$ cat src/rtl/bin2bcd_seq_if.sv
// ---------------------------------------------------------------------------
// bin2bcd_seq_if
//   Handshake/data bundle for the sequential binary-to-BCD converter.
//
//   Signals
//     start  request a conversion of bin (honoured only while busy=0)
//     bin    unsigned binary value, BIN_W bits
//     busy   conversion in progress
//     done   one-cycle pulse: bcd/ovf were updated in this cycle
//     bcd    DIGITS packed BCD digits, digit 0 in bcd[3:0]
//     ovf    value did not fit into DIGITS decimal digits
//
//   Modports
//     master  the requester (drives start/bin)
//     slave   the converter (drives busy/done/bcd/ovf)
// ---------------------------------------------------------------------------
interface bin2bcd_seq_if #(
  parameter int BIN_W  = 16,
  parameter int DIGITS = 6
) ();

  logic                  start;
  logic [BIN_W-1:0]      bin;
  logic                  busy;
  logic                  done;
  logic [4*DIGITS-1:0]   bcd;
  logic                  ovf;

  modport master (
    output start,
    output bin,
    input  busy,
    input  done,
    input  bcd,
    input  ovf
  );

  modport slave (
    input  start,
    input  bin,
    output busy,
    output done,
    output bcd,
    output ovf
  );

endinterface : bin2bcd_seq_if

$ cat src/rtl/bin2bcd_seq.sv
// ---------------------------------------------------------------------------
// bin2bcd_seq
//   Sequential binary-to-BCD converter (shift-and-add-3 / double dabble).
//   Converts one BIN_W-bit value per request, one bit per clock, so a
//   conversion takes BIN_W cycles. The result can optionally have its
//   leading zero digits replaced by 4'hF so a seven-segment driver shows
//   them as blanks.
//
//   Parameters
//     BIN_W     width of the binary input (one shift cycle per bit)
//     DIGITS    number of BCD digits produced (4*DIGITS result bits)
//     LZ_BLANK  1: leading zero digits become 4'hF; 0: raw zeros
//
//   Ports
//     clk_50mhz  system clock, all logic on the rising edge
//     rst        synchronous reset, active high, overrides everything
//     bus        bin2bcd_seq_if slave: start/bin in, busy/done/bcd/ovf out
// ---------------------------------------------------------------------------
module bin2bcd_seq #(
  parameter int BIN_W    = 16,
  parameter int DIGITS   = 6,
  parameter bit LZ_BLANK = 1'b1
) (
  input  logic           clk_50mhz,
  input  logic           rst,
  bin2bcd_seq_if.slave   bus
);

  localparam int SCR_W = 4 * DIGITS;
  localparam int CNT_W = (BIN_W > 1) ? $clog2(BIN_W) : 1;
  localparam logic [CNT_W-1:0] CNT_LAST = CNT_W'(BIN_W - 1);

  typedef enum logic {
    S_IDLE  = 1'b0,
    S_SHIFT = 1'b1
  } state_t;

  state_t state_q, state_d;

  // Working registers of the double-dabble loop.
  logic [BIN_W-1:0] shreg_q;    // binary bits still to be shifted in
  logic [SCR_W-1:0] scratch_q;  // BCD digits accumulated so far
  logic             carry_q;    // a one fell out of the top digit
  logic [CNT_W-1:0] cnt_q;      // index of the current shift

  // Registered outputs.
  logic [SCR_W-1:0] bcd_q;
  logic             ovf_q;
  logic             done_q;
  logic             busy;

  // Combinational step of the loop.
  logic             accept;
  logic             last_shift;
  logic [SCR_W-1:0] adj;
  logic [SCR_W-1:0] scratch_sh;
  logic [BIN_W-1:0] shreg_sh;
  logic             bit_out;

  // Add 3 to every digit that is 5 or more, so that the following left
  // shift carries correctly into the next decimal digit.
  function automatic logic [SCR_W-1:0] add3_digits(input logic [SCR_W-1:0] s);
    logic [SCR_W-1:0] r;
    r = s;
    for (int i = 0; i < DIGITS; i++) begin
      if (s[4*i +: 4] >= 4'd5) begin
        r[4*i +: 4] = s[4*i +: 4] + 4'd3;
      end
    end
    return r;
  endfunction

  // Replace zero digits above the most significant nonzero digit by 4'hF.
  // Digit 0 is left alone so that a zero result still shows one '0'.
  function automatic logic [SCR_W-1:0] blank_lz(input logic [SCR_W-1:0] s);
    logic [SCR_W-1:0] r;
    logic             seen_nz;
    r       = s;
    seen_nz = 1'b0;
    for (int i = DIGITS - 1; i >= 1; i--) begin
      if (s[4*i +: 4] != 4'd0) begin
        seen_nz = 1'b1;
      end else if (!seen_nz) begin
        r[4*i +: 4] = 4'hF;
      end
    end
    return r;
  endfunction

  // ---------------------------------------------------------------------
  // Datapath step: adjust, then shift {scratch, shreg} left by one. The
  // bit leaving the top of scratch means the value no longer fits.
  // ---------------------------------------------------------------------
  // NOTE: every variable assigned in an always_comb gets a value on every
  // path (defaults first where needed); otherwise a latch is inferred.
  always_comb begin
    adj                             = add3_digits(scratch_q);
    {bit_out, scratch_sh, shreg_sh} = {adj, shreg_q, 1'b0};
  end

  assign accept     = (state_q == S_IDLE) && bus.start;
  assign last_shift = (state_q == S_SHIFT) && (cnt_q == CNT_LAST);

  // ---------------------------------------------------------------------
  // FSM: state register
  // ---------------------------------------------------------------------
  // NOTE: clocked state uses non-blocking assignments so every register
  // samples the pre-edge values, independent of statement order.
  always_ff @(posedge clk_50mhz) begin
    if (rst) begin
      state_q <= S_IDLE;
    end else begin
      state_q <= state_d;
    end
  end

  // ---------------------------------------------------------------------
  // FSM: next-state logic
  // ---------------------------------------------------------------------
  always_comb begin
    state_d = state_q;
    unique case (state_q)
      S_IDLE:  if (bus.start)  state_d = S_SHIFT;
      S_SHIFT: if (last_shift) state_d = S_IDLE;
      default:                 state_d = S_IDLE;
    endcase
  end

  // ---------------------------------------------------------------------
  // FSM: outputs. busy drops in the same cycle done rises because the
  // last shift returns the FSM to IDLE on the edge that raises done.
  // ---------------------------------------------------------------------
  always_comb begin
    busy = (state_q == S_SHIFT);
  end

  // ---------------------------------------------------------------------
  // Working registers without reset: they are always reloaded on an
  // accepted start before being used, so their reset value is irrelevant.
  // ---------------------------------------------------------------------
  // NOTE: pure datapath storage that is fully initialised before use is
  // deliberately left out of reset; only control state and outputs reset.
  always_ff @(posedge clk_50mhz) begin
    if (accept) begin
      shreg_q   <= bus.bin;
      scratch_q <= '0;
    end else if (state_q == S_SHIFT) begin
      shreg_q   <= shreg_sh;
      scratch_q <= scratch_sh;
    end
  end

  // ---------------------------------------------------------------------
  // Control counters and registered outputs.
  // ---------------------------------------------------------------------
  always_ff @(posedge clk_50mhz) begin
    if (rst) begin
      cnt_q   <= '0;
      carry_q <= 1'b0;
      bcd_q   <= '0;
      ovf_q   <= 1'b0;
      done_q  <= 1'b0;
    end else begin
      done_q <= last_shift;
      if (accept) begin
        cnt_q   <= '0;
        carry_q <= 1'b0;
      end else if (state_q == S_SHIFT) begin
        cnt_q   <= cnt_q + 1'b1;
        carry_q <= carry_q | bit_out;
        // The result is taken from this cycle's shifted value, so the
        // final shift and the load happen on the same edge.
        if (last_shift) begin
          bcd_q <= LZ_BLANK ? blank_lz(scratch_sh) : scratch_sh;
          ovf_q <= carry_q | bit_out;
        end
      end
    end
  end

  assign bus.busy = busy;
  assign bus.done = done_q;
  assign bus.bcd  = bcd_q;
  assign bus.ovf  = ovf_q;

endmodule : bin2bcd_seq

$ cat src/flat_wrapper.sv
// flat-port wrapper written by rule: the top's interface ports become plain ports
module bin2bcd_seq_flat 
#(
  parameter int BIN_W    = 16,
  parameter int DIGITS   = 6,
  parameter bit LZ_BLANK = 1'b1
)
  (clk_50mhz, rst, bus_start, bus_bin, bus_busy, bus_done, bus_bcd, bus_ovf);
  bin2bcd_seq_if #(.BIN_W(BIN_W), .DIGITS(DIGITS)) bus_i ();
  input  logic clk_50mhz;
  input  logic rst;
  input wire logic [$bits(bus_i.start)-1:0] bus_start;
  input wire logic [$bits(bus_i.bin)-1:0] bus_bin;
  output wire logic [$bits(bus_i.busy)-1:0] bus_busy;
  output wire logic [$bits(bus_i.done)-1:0] bus_done;
  output wire logic [$bits(bus_i.bcd)-1:0] bus_bcd;
  output wire logic [$bits(bus_i.ovf)-1:0] bus_ovf;
  assign bus_i.start = bus_start;
  assign bus_i.bin = bus_bin;
  assign bus_busy = bus_i.busy;
  assign bus_done = bus_i.done;
  assign bus_bcd = bus_i.bcd;
  assign bus_ovf = bus_i.ovf;
  bin2bcd_seq #(.BIN_W(BIN_W), .DIGITS(DIGITS), .LZ_BLANK(LZ_BLANK)) u_core (.clk_50mhz(clk_50mhz), .rst(rst), .bus(bus_i));
endmodule
$ cat config.mk
export PLATFORM = asap7
export DESIGN_NAME = bin2bcd_seq_flat
export DESIGN_NICKNAME = d
export VERILOG_FILES = /design/src/rtl/bin2bcd_seq_if.sv /design/src/rtl/bin2bcd_seq.sv /design/src/flat_wrapper.sv
export SDC_FILE = /design/constraint.sdc
export NUM_CORES = 1
export LEC_CHECK = 0
export BUFFER_PORTS_ARGS = -buffer_cell BUFx2_ASAP7_75t_R
export CAP_MARGIN = 20
export CORE_ASPECT_RATIO = 1.25
export CORE_MARGIN = 2
export CORE_UTILIZATION = 60
export CORNER = TC
export DETAILED_ROUTE_END_ITERATION = 16
export MAX_ROUTING_LAYER = M5
export PLACE_DENSITY = 0.81
export SLEW_MARGIN = 20
export SYNTH_ARGS = -nofsm -noshare
export SYNTH_HDL_FRONTEND = slang
export SYNTH_SLANG_ARGS = --single-unit
export TNS_END_PERCENT = 30
$ cat constraint.sdc
# times in ps, capacitances in fF
create_clock -name clk_50mhz -period 680 [get_ports clk_50mhz]
set_input_delay 102 -clock clk_50mhz [delete_from_list [all_inputs] [get_ports clk_50mhz]]
set_output_delay 102 -clock clk_50mhz [all_outputs]
set_load 3 [all_outputs]
Word level (Yosys, flattened, before mapping)
Index checks and enable logic that the tools add are counted.
{ "totals": {"regBits": 72, "out_inout_bits": 27, "elab_cells": 75} }
{ "classes": {"add_sub_neg": 7, "n_lt_le_gt_ge": 6, "n_eq_ne": 1, "n_mux": 40, "bitwise_logic": 3, "n_reduce_logical": 10} }
{ "ops": {"columns": ["cell", "n"], "rows": [
  ["4-bit 2-to-1 mux", 15],
  ["16-bit 2-to-1 mux", 2],
  ["4-bit by 2-bit adder with 4-bit output, second input constant", 6],
  ["4-bit by 3-bit greater-or-equal comparator with 1-bit output, second input constant", 6],
  ["1-bit 2-to-1 mux", 22],
  ["4-bit nonzero test", 5],
  ["4-bit by 1-bit adder with 4-bit output, second input constant", 1],
  ["4-bit == test, second input constant", 1],
  ["3-bit AND reduction", 1],
  ["1-bit logical AND", 2],
  ["1-bit inverter", 2],
  ["1-bit one-hot mux with 2 select lines", 1],
  ["2-bit nonzero test", 1],
  ["2-bit OR reduction", 1],
  ["1-bit bitwise OR", 1]
]} }

Depth between registers and ports, before layout
Gate-level depths: netlist (run 1).
{ "depth": {"ltp_word": 25, "depth_mapped": 8, "depth_no_buf": 6} }

Worst setup path before layout (run 1)
No wires, ideal clock.
{ "synth_timing": {"path_kind": "register to register", "from": "reg u_core.scratch_q[16]", "to": "reg u_core.bcd_q[5], in the netlist u_core.bus.bcd[5]", "setup_time_ps": 20.5, "arrival_ps": 294.1, "required_time_ps": 659.5, "path_slack_ps": 365.4, "path_stages_with_launch": 8, "path_buffers": 1, "period_less_slack_ps": 314.6, "path_cell_list": "DFFHQNx1 > AO21x2 > XOR2x2 > OR5x1 > OR4x1 > BUFx6f > OR4x1 > AOI221x1"} }
{ "synth_via": {"elab_chain_len": 25} }
{ "synth_rtl": {"columns": ["element", "line", "rtl"], "rows": [
  ["start, declared", "bin2bcd_seq.sv:42", "logic [SCR_W-1:0] scratch_q;"],
  ["start signal, assigned", "bin2bcd_seq.sv:149", "scratch_q <= scratch_sh;"],
  ["4-bit by 2-bit adder with 4-bit output / 4-bit by 3-bit greater-or-equal comparator with 1-bit output (equally long branches)", "bin2bcd_seq.sv:67, bin2bcd_seq.sv:66", null],
  ["4-bit 2-to-1 mux *", "bin2bcd_seq.sv:66", "if (s[4*i +: 4] >= 4'd5) begin"],
  ["4-bit nonzero test", "bin2bcd_seq.sv:81", "if (s[4*i +: 4] != 4'd0) begin"],
  ["1-bit 2-to-1 mux", "bin2bcd_seq.sv:81", null],
  ["1-bit 2-to-1 mux", "bin2bcd_seq.sv:173", "if (last_shift) begin"],
  ["1-bit 2-to-1 mux", "bin2bcd_seq.sv:168", "end else if (state_q == S_SHIFT) begin"],
  ["1-bit 2-to-1 mux", "bin2bcd_seq.sv:165", "if (accept) begin"],
  ["1-bit 2-to-1 mux", "bin2bcd_seq.sv:157", "if (rst) begin"],
  ["[9 not listed]", null, null],
  ["1-bit 2-to-1 mux *", "bin2bcd_seq.sv:157", null],
  ["1-bit 2-to-1 mux *", "bin2bcd_seq.sv:81", null],
  ["1-bit 2-to-1 mux *", "bin2bcd_seq.sv:173", null],
  ["1-bit 2-to-1 mux *", "bin2bcd_seq.sv:168", null],
  ["1-bit 2-to-1 mux *", "bin2bcd_seq.sv:165", null],
  ["1-bit 2-to-1 mux *", "bin2bcd_seq.sv:157", null],
  ["4-bit 2-to-1 mux *", "bin2bcd_seq.sv:83", "end else if (!seen_nz) begin"],
  ["4-bit 2-to-1 mux *", "bin2bcd_seq.sv:81", null],
  ["end signal, assigned", "bin2bcd_seq.sv:174", "bcd_q <= LZ_BLANK ? blank_lz(scratch_sh) : scratch_sh;"],
  ["end, declared", "bin2bcd_seq.sv:47", "logic [SCR_W-1:0] bcd_q;"]
]} }
Every way passes the cells marked *; elsewhere a longest branch is shown, timed or not. The select of a mux whose other input is x is not followed.
A chain may end at the register's enable or synchronous reset.

Final worst setup path (run 1)
{ "layout_timing": {"from": "reg u_core.state_q, in the netlist u_core.bus.busy", "to": "out bus_busy"} }
{ "layout_rtl": {"columns": ["element", "line", "rtl"], "rows": [
  ["start, declared", "bin2bcd_seq.sv:38", "state_t state_q, state_d;"],
  ["start signal, assigned", "bin2bcd_seq.sv:113", "state_q <= state_d;"],
  ["end, declared", "flat_wrapper.sv:14", "output wire logic [$bits(bus_i.busy)-1:0] bus_busy;"]
]} }
No word-level cell between the ends.

==> flow_metrics.env, run 1 <==
export IMPL_comb_power_share_pct=23.8
export IMPL_maxCapViolCount=0
export IMPL_cts_hold_fix_buffers=0
export IMPL_seq_power_share_pct=50.8
export IMPL_dp_hpwl_um=633
export IMPL_syn_instance_count=410
export IMPL_fin_skew_ps=6.75
export IMPL_power_density_nw_per_um2=5310
export IMPL_postCtsSetupBuffers=0
export IMPL_via_per_inst=6.75
export IMPL_vias=3497
export IMPL_core_um2=85.3
export IMPL_m4_length_um=85
export IMPL_grt_overflow_total=0
export IMPL_power_leakage_nw=49.1
export IMPL_globalplace_congestion=0.641
export IMPL_max_stage_delay_ps=65
export IMPL_synth_top_area_cell="DFFHQNx1"
export IMPL_hold_path_class="flop to flop"
export IMPL_min_path_cells=1
export IMPL_synth_top_area_share_pct=39.8
export IMPL_status="complete, no violations"
export IMPL_layout_drive_gt1_share_pct=30.5
export IMPL_swShare_pct=31.5
export IMPL_fill_cells=455
export IMPL_cts_root_buf="BUFx2"
export IMPL_grt_pass1_vias=3174
export IMPL_syn_nets=429
export IMPL_crit_chain="BUFx3 > INVx2 > BUFx2"
export IMPL_cts_num_sinks=72
export IMPL_final_hold_violation_count=0
export IMPL_worstRegToRegCells=6
export IMPL_cts_buffer_depth=2
export IMPL_postSynthRegisterBits=72
export IMPL_worstSkewPairLatency_ps=66
export IMPL_antenna_cells=0
export IMPL_htreeDepth=3
export IMPL_ir_drop_mv=1.54
export IMPL_critPathRequiredTime_ps=578
export IMPL_rsz0062_at_grt="false"
export IMPL_startpoint_type="flop"
export IMPL_power_mw=0.305
export IMPL_clockPowerShare_pct=25.4
export IMPL_setup_tns_ps=0
export IMPL_area_growth_pct=9.07
export IMPL_multiInputGateArea_um2=26.9
export IMPL_cts_resized=0
export IMPL_die_area_um2=179
export IMPL_yosysWarnings=1
export IMPL_min_period_ps=360
export IMPL_dr_wl_m3_um=412
export IMPL_numCtsBuffers=9
export IMPL_fin_crit_sh_pct=52.9
export IMPL_wl_per_cell_um=1.70
export IMPL_post_route_drc_count=0
export IMPL_setup_viol=0
export IMPL_grt_pass1_wl_um=1460
export IMPL_io_buffers=45
export IMPL_fmaxAchievable_ghz=2.78
export IMPL_io_pins=46
export IMPL_path_class="flop to output port"
export IMPL_cts_tree="done"
export IMPL_start_util_pct=61.8
export IMPL_slew_headroom_pct=40.7
export IMPL_maxSlewViolCount=0
export IMPL_ff_latch_area_um2=21.0
export IMPL_endpoint_kind="output port"
export IMPL_die_height_um=14.5
export IMPL_synth_seq_area_share_pct=39.8
export IMPL_dieWidth_um=12.4
export IMPL_critPathArrivalTime_ps=258
export IMPL_fin_nets=456
export IMPL_netlist_area_um2=52.8
export IMPL_drt_total_wl_um=879
export IMPL_drtAntennaViolNets=0
export IMPL_p_int_mw=0.209
export IMPL_switchingPower_mw=0.0961
export IMPL_tightest_slew_ps=190
export IMPL_grt_usage_pct=7.93
export IMPL_rows=38
export IMPL_syn_area_per_cell_um2=0.129
export IMPL_drt_iter0_drc=87
export IMPL_worstPathMaxFanout=48
export IMPL_path_clk_slew_ps=39
export IMPL_wl_m2_um=354
export IMPL_ys_types=29
export IMPL_synthTopCellsByArea="DFFHQNx1, OA211x2, NAND2x1"
export IMPL_first_pass_iters=4
export IMPL_grt_max_degree=49
export IMPL_crit_slowest_cell="BUFx3"
-- stage by stage --
step	utilization [%]	area, µm²	instances	hold slack (ps)	setup slack, ps
finish	67.4	57.5	518	42.7	320
global route	67.4	57.5	518	43.9	306
CTS	67.4	57.5	518	44.2	324
detailed placement	65.7	56.0	502	50.9	316
global placement	65.7	56.0	502	50.4	319
floorplan	-	52.8	410	49.6	365
-- final cells by class --
class,instances,share of cell area (%)
Clock buffer,15,2.51
Clock inverter,1,0.127
Inverter,54,4.13
Multi-Input combinational cell,252,46.7
Sequential cell,72,36.5
Tap cell,76,3.85
Timing Repair Buffer,48,6.16
-- state kept, by name (all words and copies together) (netlist names) --
name	count
u_core.bus.bcd	24
u_core.bus.busy	1
u_core.bus.done	1
u_core.bus.ovf	1
u_core.carry_q	1
u_core.cnt_q	4
u_core.scratch_q	24
u_core.shreg_q	16
-- cells in the mapped netlist --
| cell type | instances |
|---|---|
| AOI21x1 | 16 |
| AOI211x1 | 3 |
| OAI21x1 | 24 |
| DFFHQNx1 | 72 |
| NOR3x1 | 2 |
| AOI221x1 | 8 |
| OR3x1 | 20 |
| NAND3x1 | 1 |
| OA211x2 | 29 |
| AND3x1 | 21 |
| AND2x2 | 9 |
| AO21x2 | 1 |
| BUFx6f | 2 |
| AO221x1 | 5 |
| BUFx3 | 3 |
| AO32x1 | 1 |
| OR2x2 | 5 |
| NAND2x1 | 33 |
| XOR2x2 | 4 |
| OAI22x1 | 1 |
| INVx1 | 54 |
| BUFx2 | 27 |
| OR5x1 | 2 |
| XNOR2x2 | 5 |
| NOR2x1 | 14 |
| OA21x2 | 15 |
| OR4x1 | 3 |
| OR2x4 | 1 |
| AO21x1 | 29 |
-- placed cells by master (no fill, tap or decap), types with 9 or more instances in the layout --
cell type,netlist,final
OR3x1,20,20
NAND2x1,33,33
AND3x1,21,21
DFFHQNx1,72,71
BUFx2,27,56
AND2x2,9,9
OAI21x1,24,24
NOR2x1,14,14
AO21x1,29,29
AOI21x1,16,16
INVx1,54,53
OA21x2,15,15
OA211x2,29,29
-- path summary, 6_finish.rpt --
check / slack (ps) / to / startpoint
hold reg to reg: 43 / u_core.shreg_q[3] / u_core.shreg_q[2]
setup reg to reg: 332 / u_core.bus.bcd[7] / u_core.scratch_q[16]
hold / removal: 43 / u_core.shreg_q[3] / u_core.shreg_q[2]
setup / recovery: 320 / bus_busy / u_core.bus.busy
-- worst max-delay path: cells and delay by family, from the launching register on --
family / cells / cell delay, ps
buffers and inverters: 3 / 115
flip-flops: 1 / 63
-- power by group through the flow --
stage	logic, mW	clock network, mW	registers, mW
after global placement	0.0716	0	0.161
after CTS	0.0726	0.0777	0.155
after global routing	0.0763	0.0817	0.156
after floorplan	0.0725	0	0.155
after detailed placement	0.0724	0	0.161
final	0.0726	0.0775	0.155
-- metal layers --
layer  vias to the layer above  track usage [%]  share of wire (%)
M1                        1450                -                  -
M2                        1861             14.0                 40
M3                         156             11.3                 47
M4                          30             2.51                9.7
M5                           0             2.08                3.0
M6                           0                -                  0
M7                           -                -                  0
-- kinds of logic after synthesis --
family          Yosys count  synth area share [%]
flops                    72                  39.8
xor+xnor                  9                  2.74
compound gates          132                  29.1
simple gates            111                  19.1
buf+inv                  86                  9.26
Power figures use the tool's default switching activity.
==> inputs of run 2 (changes only) <==
--- a/config.mk
+++ b/config.mk
@@ -9,11 +9,11 @@
 export CAP_MARGIN = 20
 export CORE_ASPECT_RATIO = 1.25
 export CORE_MARGIN = 2
-export CORE_UTILIZATION = 60
+export CORE_UTILIZATION = 53
 export CORNER = TC
 export DETAILED_ROUTE_END_ITERATION = 16
 export MAX_ROUTING_LAYER = M5
-export PLACE_DENSITY = 0.81
+export PLACE_DENSITY = 0.76
 export SLEW_MARGIN = 20
 export SYNTH_ARGS = -nofsm -noshare
 export SYNTH_HDL_FRONTEND = slang
==> constraint.sdc (replaced) <==
# times in ps, capacitances in fF
create_clock -name clk_50mhz -period 320 [get_ports clk_50mhz]
set_input_delay 48 -clock clk_50mhz [delete_from_list [all_inputs] [get_ports clk_50mhz]]
set_output_delay 48 -clock clk_50mhz [all_outputs]
set_load 3 [all_outputs]
==> run 2 against run 1 <==
Against the previous run: cell area rose by 4.5%; power rose by 130%; via count rose by 3.1%; highest routed layer unchanged; clock-buffer cell count rose by 1; critical path type is now flop to flop; register-to-register slack got worse by 320 ps; worst hold slack got worse by 26 ps; sequential power rose by 110%; die area rose by 9.2%; non-clock buffer count rose by 20; sequential cell count did not move.
==> flow_metrics.env, run 2 (same netlist as run 1, synthesis figures left out) <==
export IMPL_timing_rr_end="u_core.bus.bcd[5]"
export IMPL_path_class="flop to flop"
export IMPL_crit_slowest_cell="DFFHQNx1"
export IMPL_endpoint_kind="flop"
export IMPL_grt_pass1_vias=3422
export IMPL_start_util_pct=55.2
export IMPL_critPathArrivalTime_ps=355
export IMPL_fmaxAchievable_ghz=3.26
export IMPL_hold_path_class="input port to flop"
export IMPL_grt_overflow_total=0
export IMPL_wl_per_cell_um=1.75
export IMPL_grt_pass1_wl_um=1540
export IMPL_status="complete, no violations"
export IMPL_io_buffers=45
export IMPL_max_stage_delay_ps=65
export IMPL_worstRegToRegCells=6
export IMPL_power_leakage_nw=53.8
export IMPL_min_path_cells=2
export IMPL_path_clk_slew_ps=23
export IMPL_die_area_um2=196
export IMPL_grt_usage_pct=7.86
export IMPL_final_hold_violation_count=0
export IMPL_layout_common_cells="DFFHQNx1, INVx1, BUFx2"
export IMPL_slew_headroom_pct=60.2
export IMPL_htreeDepth=3
export IMPL_startpoint_type="flop"
export IMPL_fin_skew_ps=3.67
export IMPL_dp_slack_ps=17.2
export IMPL_crit_chain="AO21x2 > XOR2x2 > OR5x1 > OR4x1 > OR4x1 > AOI221x1"
export IMPL_io_pins=46
export IMPL_drt_iter0_drc=85
export IMPL_worstSkewPairLatency_ps=63
export IMPL_cts_hold_fix_buffers=0
export IMPL_min_period_ps=307
export IMPL_setup_viol=0
export IMPL_ff_latch_area_um2=21.0
export IMPL_rsz0062_at_grt="false"
export IMPL_dieWidth_um=12.9
export IMPL_ir_drop_mv=3.47
export IMPL_drtAntennaViolNets=0
export IMPL_fill_cells=522
export IMPL_grt_max_degree=49
export IMPL_numCtsBuffers=9
export IMPL_fin_crit_sh_pct=96.0
export IMPL_cts_buffer_depth=2
export IMPL_layout_drive_gt1_share_pct=33.5
export IMPL_tightest_slew_ps=127
export IMPL_setup_tns_ps=0
export IMPL_dp_hpwl_um=705
export IMPL_setup_ws_ps=12.8
export IMPL_cts_num_sinks=72
export IMPL_reg2reg_from="u_core.scratch_q[16]"
export IMPL_postCtsSetupBuffers=0
export IMPL_via_per_inst=6.65
export IMPL_critPathRequiredTime_ps=368
export IMPL_globalplace_congestion=0.620
export IMPL_vias=3606
export IMPL_core_um2=95.6
export IMPL_hp_start="bus_bin[0]"
export IMPL_post_route_drc_count=0
export IMPL_die_height_um=15.2
export IMPL_final_common_cell="DFFHQNx1"
export IMPL_first_pass_iters=3
export IMPL_rows=40
export IMPL_maxSlewViolCount=0
export IMPL_crit_path_frequent_cell="OR4x1"
export IMPL_cts_root_buf="BUFx4"
export IMPL_drt_total_wl_um=949
export IMPL_r2r_slack_ps=13
export IMPL_power_density_nw_per_um2=11800
export IMPL_cts_tree="done"
export IMPL_fin_nets=476
export IMPL_worstPathMaxFanout=6
export IMPL_multiInputGateArea_um2=26.9
export IMPL_cts_resized=3
export IMPL_area_growth_pct=14.0
export IMPL_maxCapViolCount=0
export IMPL_antenna_cells=0
export IMPL_whs_endpoint="u_core.shreg_q[0]"
==> run 2: cell count changes in the layout (fill, tap and decap cells not counted) <==
cell	previous run	this run
BUFx2	56	47
BUFx6f	0	2
BUFx5	0	1
INVx3	1	0
BUFx3	3	20
INVx2	1	0
BUFx10	2	5
INVx4	0	1
BUFx4f	2	0
BUFx4	0	9
==> run 2: layout make-up <==
class / count / area share (%)
sequential: 72 / 34.9
multi-input combinational: 252 / 44.7
timing repair buffer: 68 / 9.04
inverter: 54 / 4.00
tap: 80 / 3.88
clock buffer: 16 / 3.47
==> run 2: stage by stage <==
step           power [mW]  cells  area (µm²)  utilization [%]  hold slack (ps)
2_1_floorplan       0.483    410        52.8                -             49.6
3_3_place_gp        0.507    526        58.0             60.6             50.3
3_5_place_dp        0.510    526        58.0             60.6             51.3
4_1_cts             0.713    542        60.1             62.9             14.6
5_1_grt             0.733    542        60.1             62.9             11.8
6_report            0.712    542        60.1             62.9             16.3
==> run 2: worst max path at each step <==
stage          cells after the start            startpoint  slack (ps)                 to
2_1_floorplan                      7  u_core.scratch_q[16]           5  u_core.bus.bcd[5]
3_3_place_gp                       6  u_core.scratch_q[16]          20  u_core.bus.bcd[7]
3_5_place_dp                       6  u_core.scratch_q[16]          17  u_core.bus.bcd[7]
4_1_cts                            3       u_core.bus.busy           4           bus_busy
5_1_grt                            6  u_core.scratch_q[16]           2  u_core.bus.bcd[7]
6_report                           6  u_core.scratch_q[16]          13  u_core.bus.bcd[5]
==> run 2: metal layers <==
| metal | vias up | track usage [%] | wire (µm) |
|---|---|---|---|
| M1 | 1490 | - | - |
| M3 | 123 | 12.3 | 476 |
| M7 | - | - | 0 |
| M4 | 30 | 2.32 | 68 |
| M5 | 0 | 2.37 | 34 |
| M6 | 0 | - | 0 |
| M2 | 1963 | 12.3 | 370 |
==> run 2: power breakdown <==
part	switching [mW]	leakage [nW]	total (mW)	internal, mW
clock network	0.0907	2.75	0.212	0.122
registers	0.0210	16.1	0.320	0.299
logic	0.0949	34.9	0.180	0.0850
total	0.207	53.8	0.712	0.505
==> run 2: worst max-delay path: cells and delay by family (launching register included) <==
family                    cells  cell delay (ps)
xor gates and xnor gates      1               28
and+or+nand+nor               3              145
AOI/OAI and AO/OA             2               52
DFF                           1               65
==> inputs of run 3 (changes only) <==
--- a/config.mk
+++ b/config.mk
@@ -5,6 +5,7 @@
 export SDC_FILE = /design/constraint.sdc
 export NUM_CORES = 1
 export LEC_CHECK = 0
+export ABC_AREA = 1
 export BUFFER_PORTS_ARGS = -buffer_cell BUFx2_ASAP7_75t_R
 export CAP_MARGIN = 20
 export CORE_ASPECT_RATIO = 1.25
@@ -12,6 +13,7 @@
 export CORE_UTILIZATION = 53
 export CORNER = TC
 export DETAILED_ROUTE_END_ITERATION = 16
+export GPL_TIMING_DRIVEN = 0
 export MAX_ROUTING_LAYER = M5
 export PLACE_DENSITY = 0.76
 export SLEW_MARGIN = 20
==> run 3 against run 2 <==
Against the previous run: routed wire length fell by 11%; clock power barely moved; clock-buffer cell count fell by 4; clock skew rose by 3.3 ps; critical path type is now flop to output port; cell area fell by 4.0%; sequential cell count did not move; area after synthesis fell by 5.9%; highest routed layer unchanged.
==> flow_metrics.env, run 3 <==
export IMPL_critPathRequiredTime_ps=272
export IMPL_synthArstFlopShare_pct=0
export IMPL_grt_pass1_vias=3139
export IMPL_maxCapViolCount=0
export IMPL_setup_ws_ps=26.4
export IMPL_netlist_area_um2=49.6
export IMPL_setup_viol=0
export IMPL_min_period_ps=294
export IMPL_ir_drop_mv=2.89
export IMPL_via_per_inst=6.09
export IMPL_dieWidth_um=12.7
export IMPL_first_pass_iters=3
export IMPL_numCtsBuffers=9
export IMPL_drt_iter0_drc=79
export IMPL_hold_path_class="input port to flop"
export IMPL_place_area_um2=55.2
export IMPL_wl_m2_um=325
export IMPL_drt_total_wl_um=849
export IMPL_hp_start="bus_bin[5]"
export IMPL_whs_endpoint="u_core.shreg_q[5]"
export IMPL_htreeDepth=3
export IMPL_start_util_pct=54.9
export IMPL_postCtsSetupBuffers=0
export IMPL_path_clk_slew_ps=41
export IMPL_reg2reg_from="u_core.scratch_q[20]"
export IMPL_cts_buffer_depth=2
export IMPL_postSynthRegisterBits=72
export IMPL_timing_rr_end="u_core.bus.bcd[10]"
export IMPL_worstRegToRegCells=7
export IMPL_die_height_um=14.8
export IMPL_dp_hpwl_um=666
export IMPL_m4_length_um=82
export IMPL_holdWs_ps=11.7
export IMPL_fin_crit_sh_pct=91.8
export IMPL_yosysMostFrequentCell="INVx1"
export IMPL_layout_common_cells="INVx1, DFFHQNx1, BUFx2"
export IMPL_setup_tns_ps=0
export IMPL_synth_top_area_share_pct=42.3
export IMPL_synth_top_area_cell="DFFHQNx1"
export IMPL_tightest_slew_ps=69.8
export IMPL_worstPathMaxFanout=19
export IMPL_r2r_slack_ps=37
export IMPL_endpoint_kind="output port"
export IMPL_critPathArrivalTime_ps=246
export IMPL_power_density_nw_per_um2=9550
export IMPL_slew_headroom_pct=78.2
export IMPL_cts_tree="done"
export IMPL_cts_num_sinks=72
export IMPL_synth_commonest_cells="INVx1, DFFHQNx1, AO22x1, AO21x1"
export IMPL_ys_types=30
export IMPL_io_pins=46
export IMPL_dr_wl_m3_um=411
export IMPL_fin_nets=464
export IMPL_cts_root_buf="BUFx2"
export IMPL_dp_slack_ps=42.8
export IMPL_area_growth_pct=16.3
export IMPL_grt_usage_pct=7.56
export IMPL_grt_max_degree=20
export IMPL_core_um2=90.4
export IMPL_syn_nets=402
export IMPL_vias=3217
export IMPL_rsz0062_at_grt="false"
export IMPL_post_route_drc_count=0
export IMPL_startpoint_type="flop"
export IMPL_rows=39
export IMPL_worstSkewPairLatency_ps=67
export IMPL_min_path_cells=3
export IMPL_grt_pass1_wl_um=1410
export IMPL_wl_per_cell_um=1.61
export IMPL_antenna_cells=0
export IMPL_maxSlewViolCount=0
export IMPL_fin_skew_ps=6.94
export IMPL_grt_overflow_total=0
export IMPL_status="complete, no violations"
export IMPL_synthTopCellsByArea="DFFHQNx1, AO22x1, INVx1"
export IMPL_syn_instance_count=383
export IMPL_globalplace_congestion=0.614
export IMPL_final_area_um2=57.7
export IMPL_yosysWarnings=1
export IMPL_fin_util_pct=63.8
export IMPL_power_leakage_nw=53.8
export IMPL_io_buffers=45
export IMPL_syn_area_per_cell_um2=0.130
export IMPL_ys_flop_type="DFFHQNx1"
export IMPL_path_class="flop to output port"
export IMPL_die_area_um2=188
export IMPL_final_common_cell="INVx1"
export IMPL_fmaxAchievable_ghz=3.41
export IMPL_layout_drive_gt1_share_pct=29.6
export IMPL_drtAntennaViolNets=0
export IMPL_synth_seq_area_share_pct=42.3
export IMPL_final_hold_violation_count=0
## run 3: cell count changes after synthesis, moves of 7 or more
cell,before,now
AOI221x1,8,1
OR3x1,20,5
AND3x1,21,6
BUFx2,27,10
INVx1,54,89
AO22x1,0,43
OA211x2,29,1
OAI21x1,24,7
NAND2x1,33,12
## run 3: layout make-up
type                            count  area, µm²
Multi-Input combinational cell    206       23.5
Clock buffer                       12       1.74
Sequential cell                    72       21.0
Buffer                             13       1.08
Inverter                           91       4.02
Fill cell                         509       32.7
Clock inverter                      4      0.335
Timing Repair Buffer               52       3.79
Tap cell                           78       2.27
## run 3: what timing repair did
item                       in CTS  in global routing
gates resized for setup         1                  0
hold buffers                    7                  0
hold endpoints to repair        7                  0
setup endpoints to repair       1                  0
## run 3: cell families after synthesis
kind of cell	count (synthesis)	synth area share, %
flip-flops	72	42.3
XOR/XNOR	10	3.23
AND/OR/NAND/NOR	69	15.2
AO/OA/AOI/OAI	127	28.9
buffers and inverters	105	10.4
## run 3: critical path, stage by stage, from the launching register on
cell and delay, ps:
DFFHQNx1 59, BUFx4f 27, INVx1 21, BUFx3 37
BUFx2 32
## run 3: worst max path at each step
stage / slack [ps] / startpoint / to / cells after the start
after floorplan: 61 / u_core.scratch_q[20] / u_core.bus.bcd[4] / 7
after detailed placement: 43 / u_core.scratch_q[20] / u_core.bus.bcd[10] / 7
after global routing: 8 / u_core.bus.busy / bus_busy / 4
after global placement: 45 / u_core.scratch_q[20] / u_core.bus.bcd[17] / 7
final: 26 / u_core.bus.busy / bus_busy / 4
after CTS: 23 / u_core.bus.busy / bus_busy / 4
## run 3: metrics by stage
step                      instances  power, mW
after floorplan                 383      0.341
after global placement          506      0.351
after detailed placement        506      0.351
after CTS                       528      0.554
after global routing            528      0.567
final                           528      0.551
## run 3: routing by layer
metal,vias to the layer above,global-route usage [%],share of wire (%)
M7,-,-,0
M6,0,-,0
M5,0,2.63,3.5
M4,29,2.60,9.7
M3,116,11.7,48
M2,1707,11.5,38
M1,1365,-,-
## run 3: power breakdown
| part | internal (mW) | leakage (nW) | total, mW | switching (mW) |
|---|---|---|---|---|
| Combinational | 0.0261 | 35.1 | 0.0559 | 0.0298 |
| Sequential | 0.280 | 15.9 | 0.285 | 0.00458 |
| Clock | 0.109 | 2.74 | 0.211 | 0.102 |
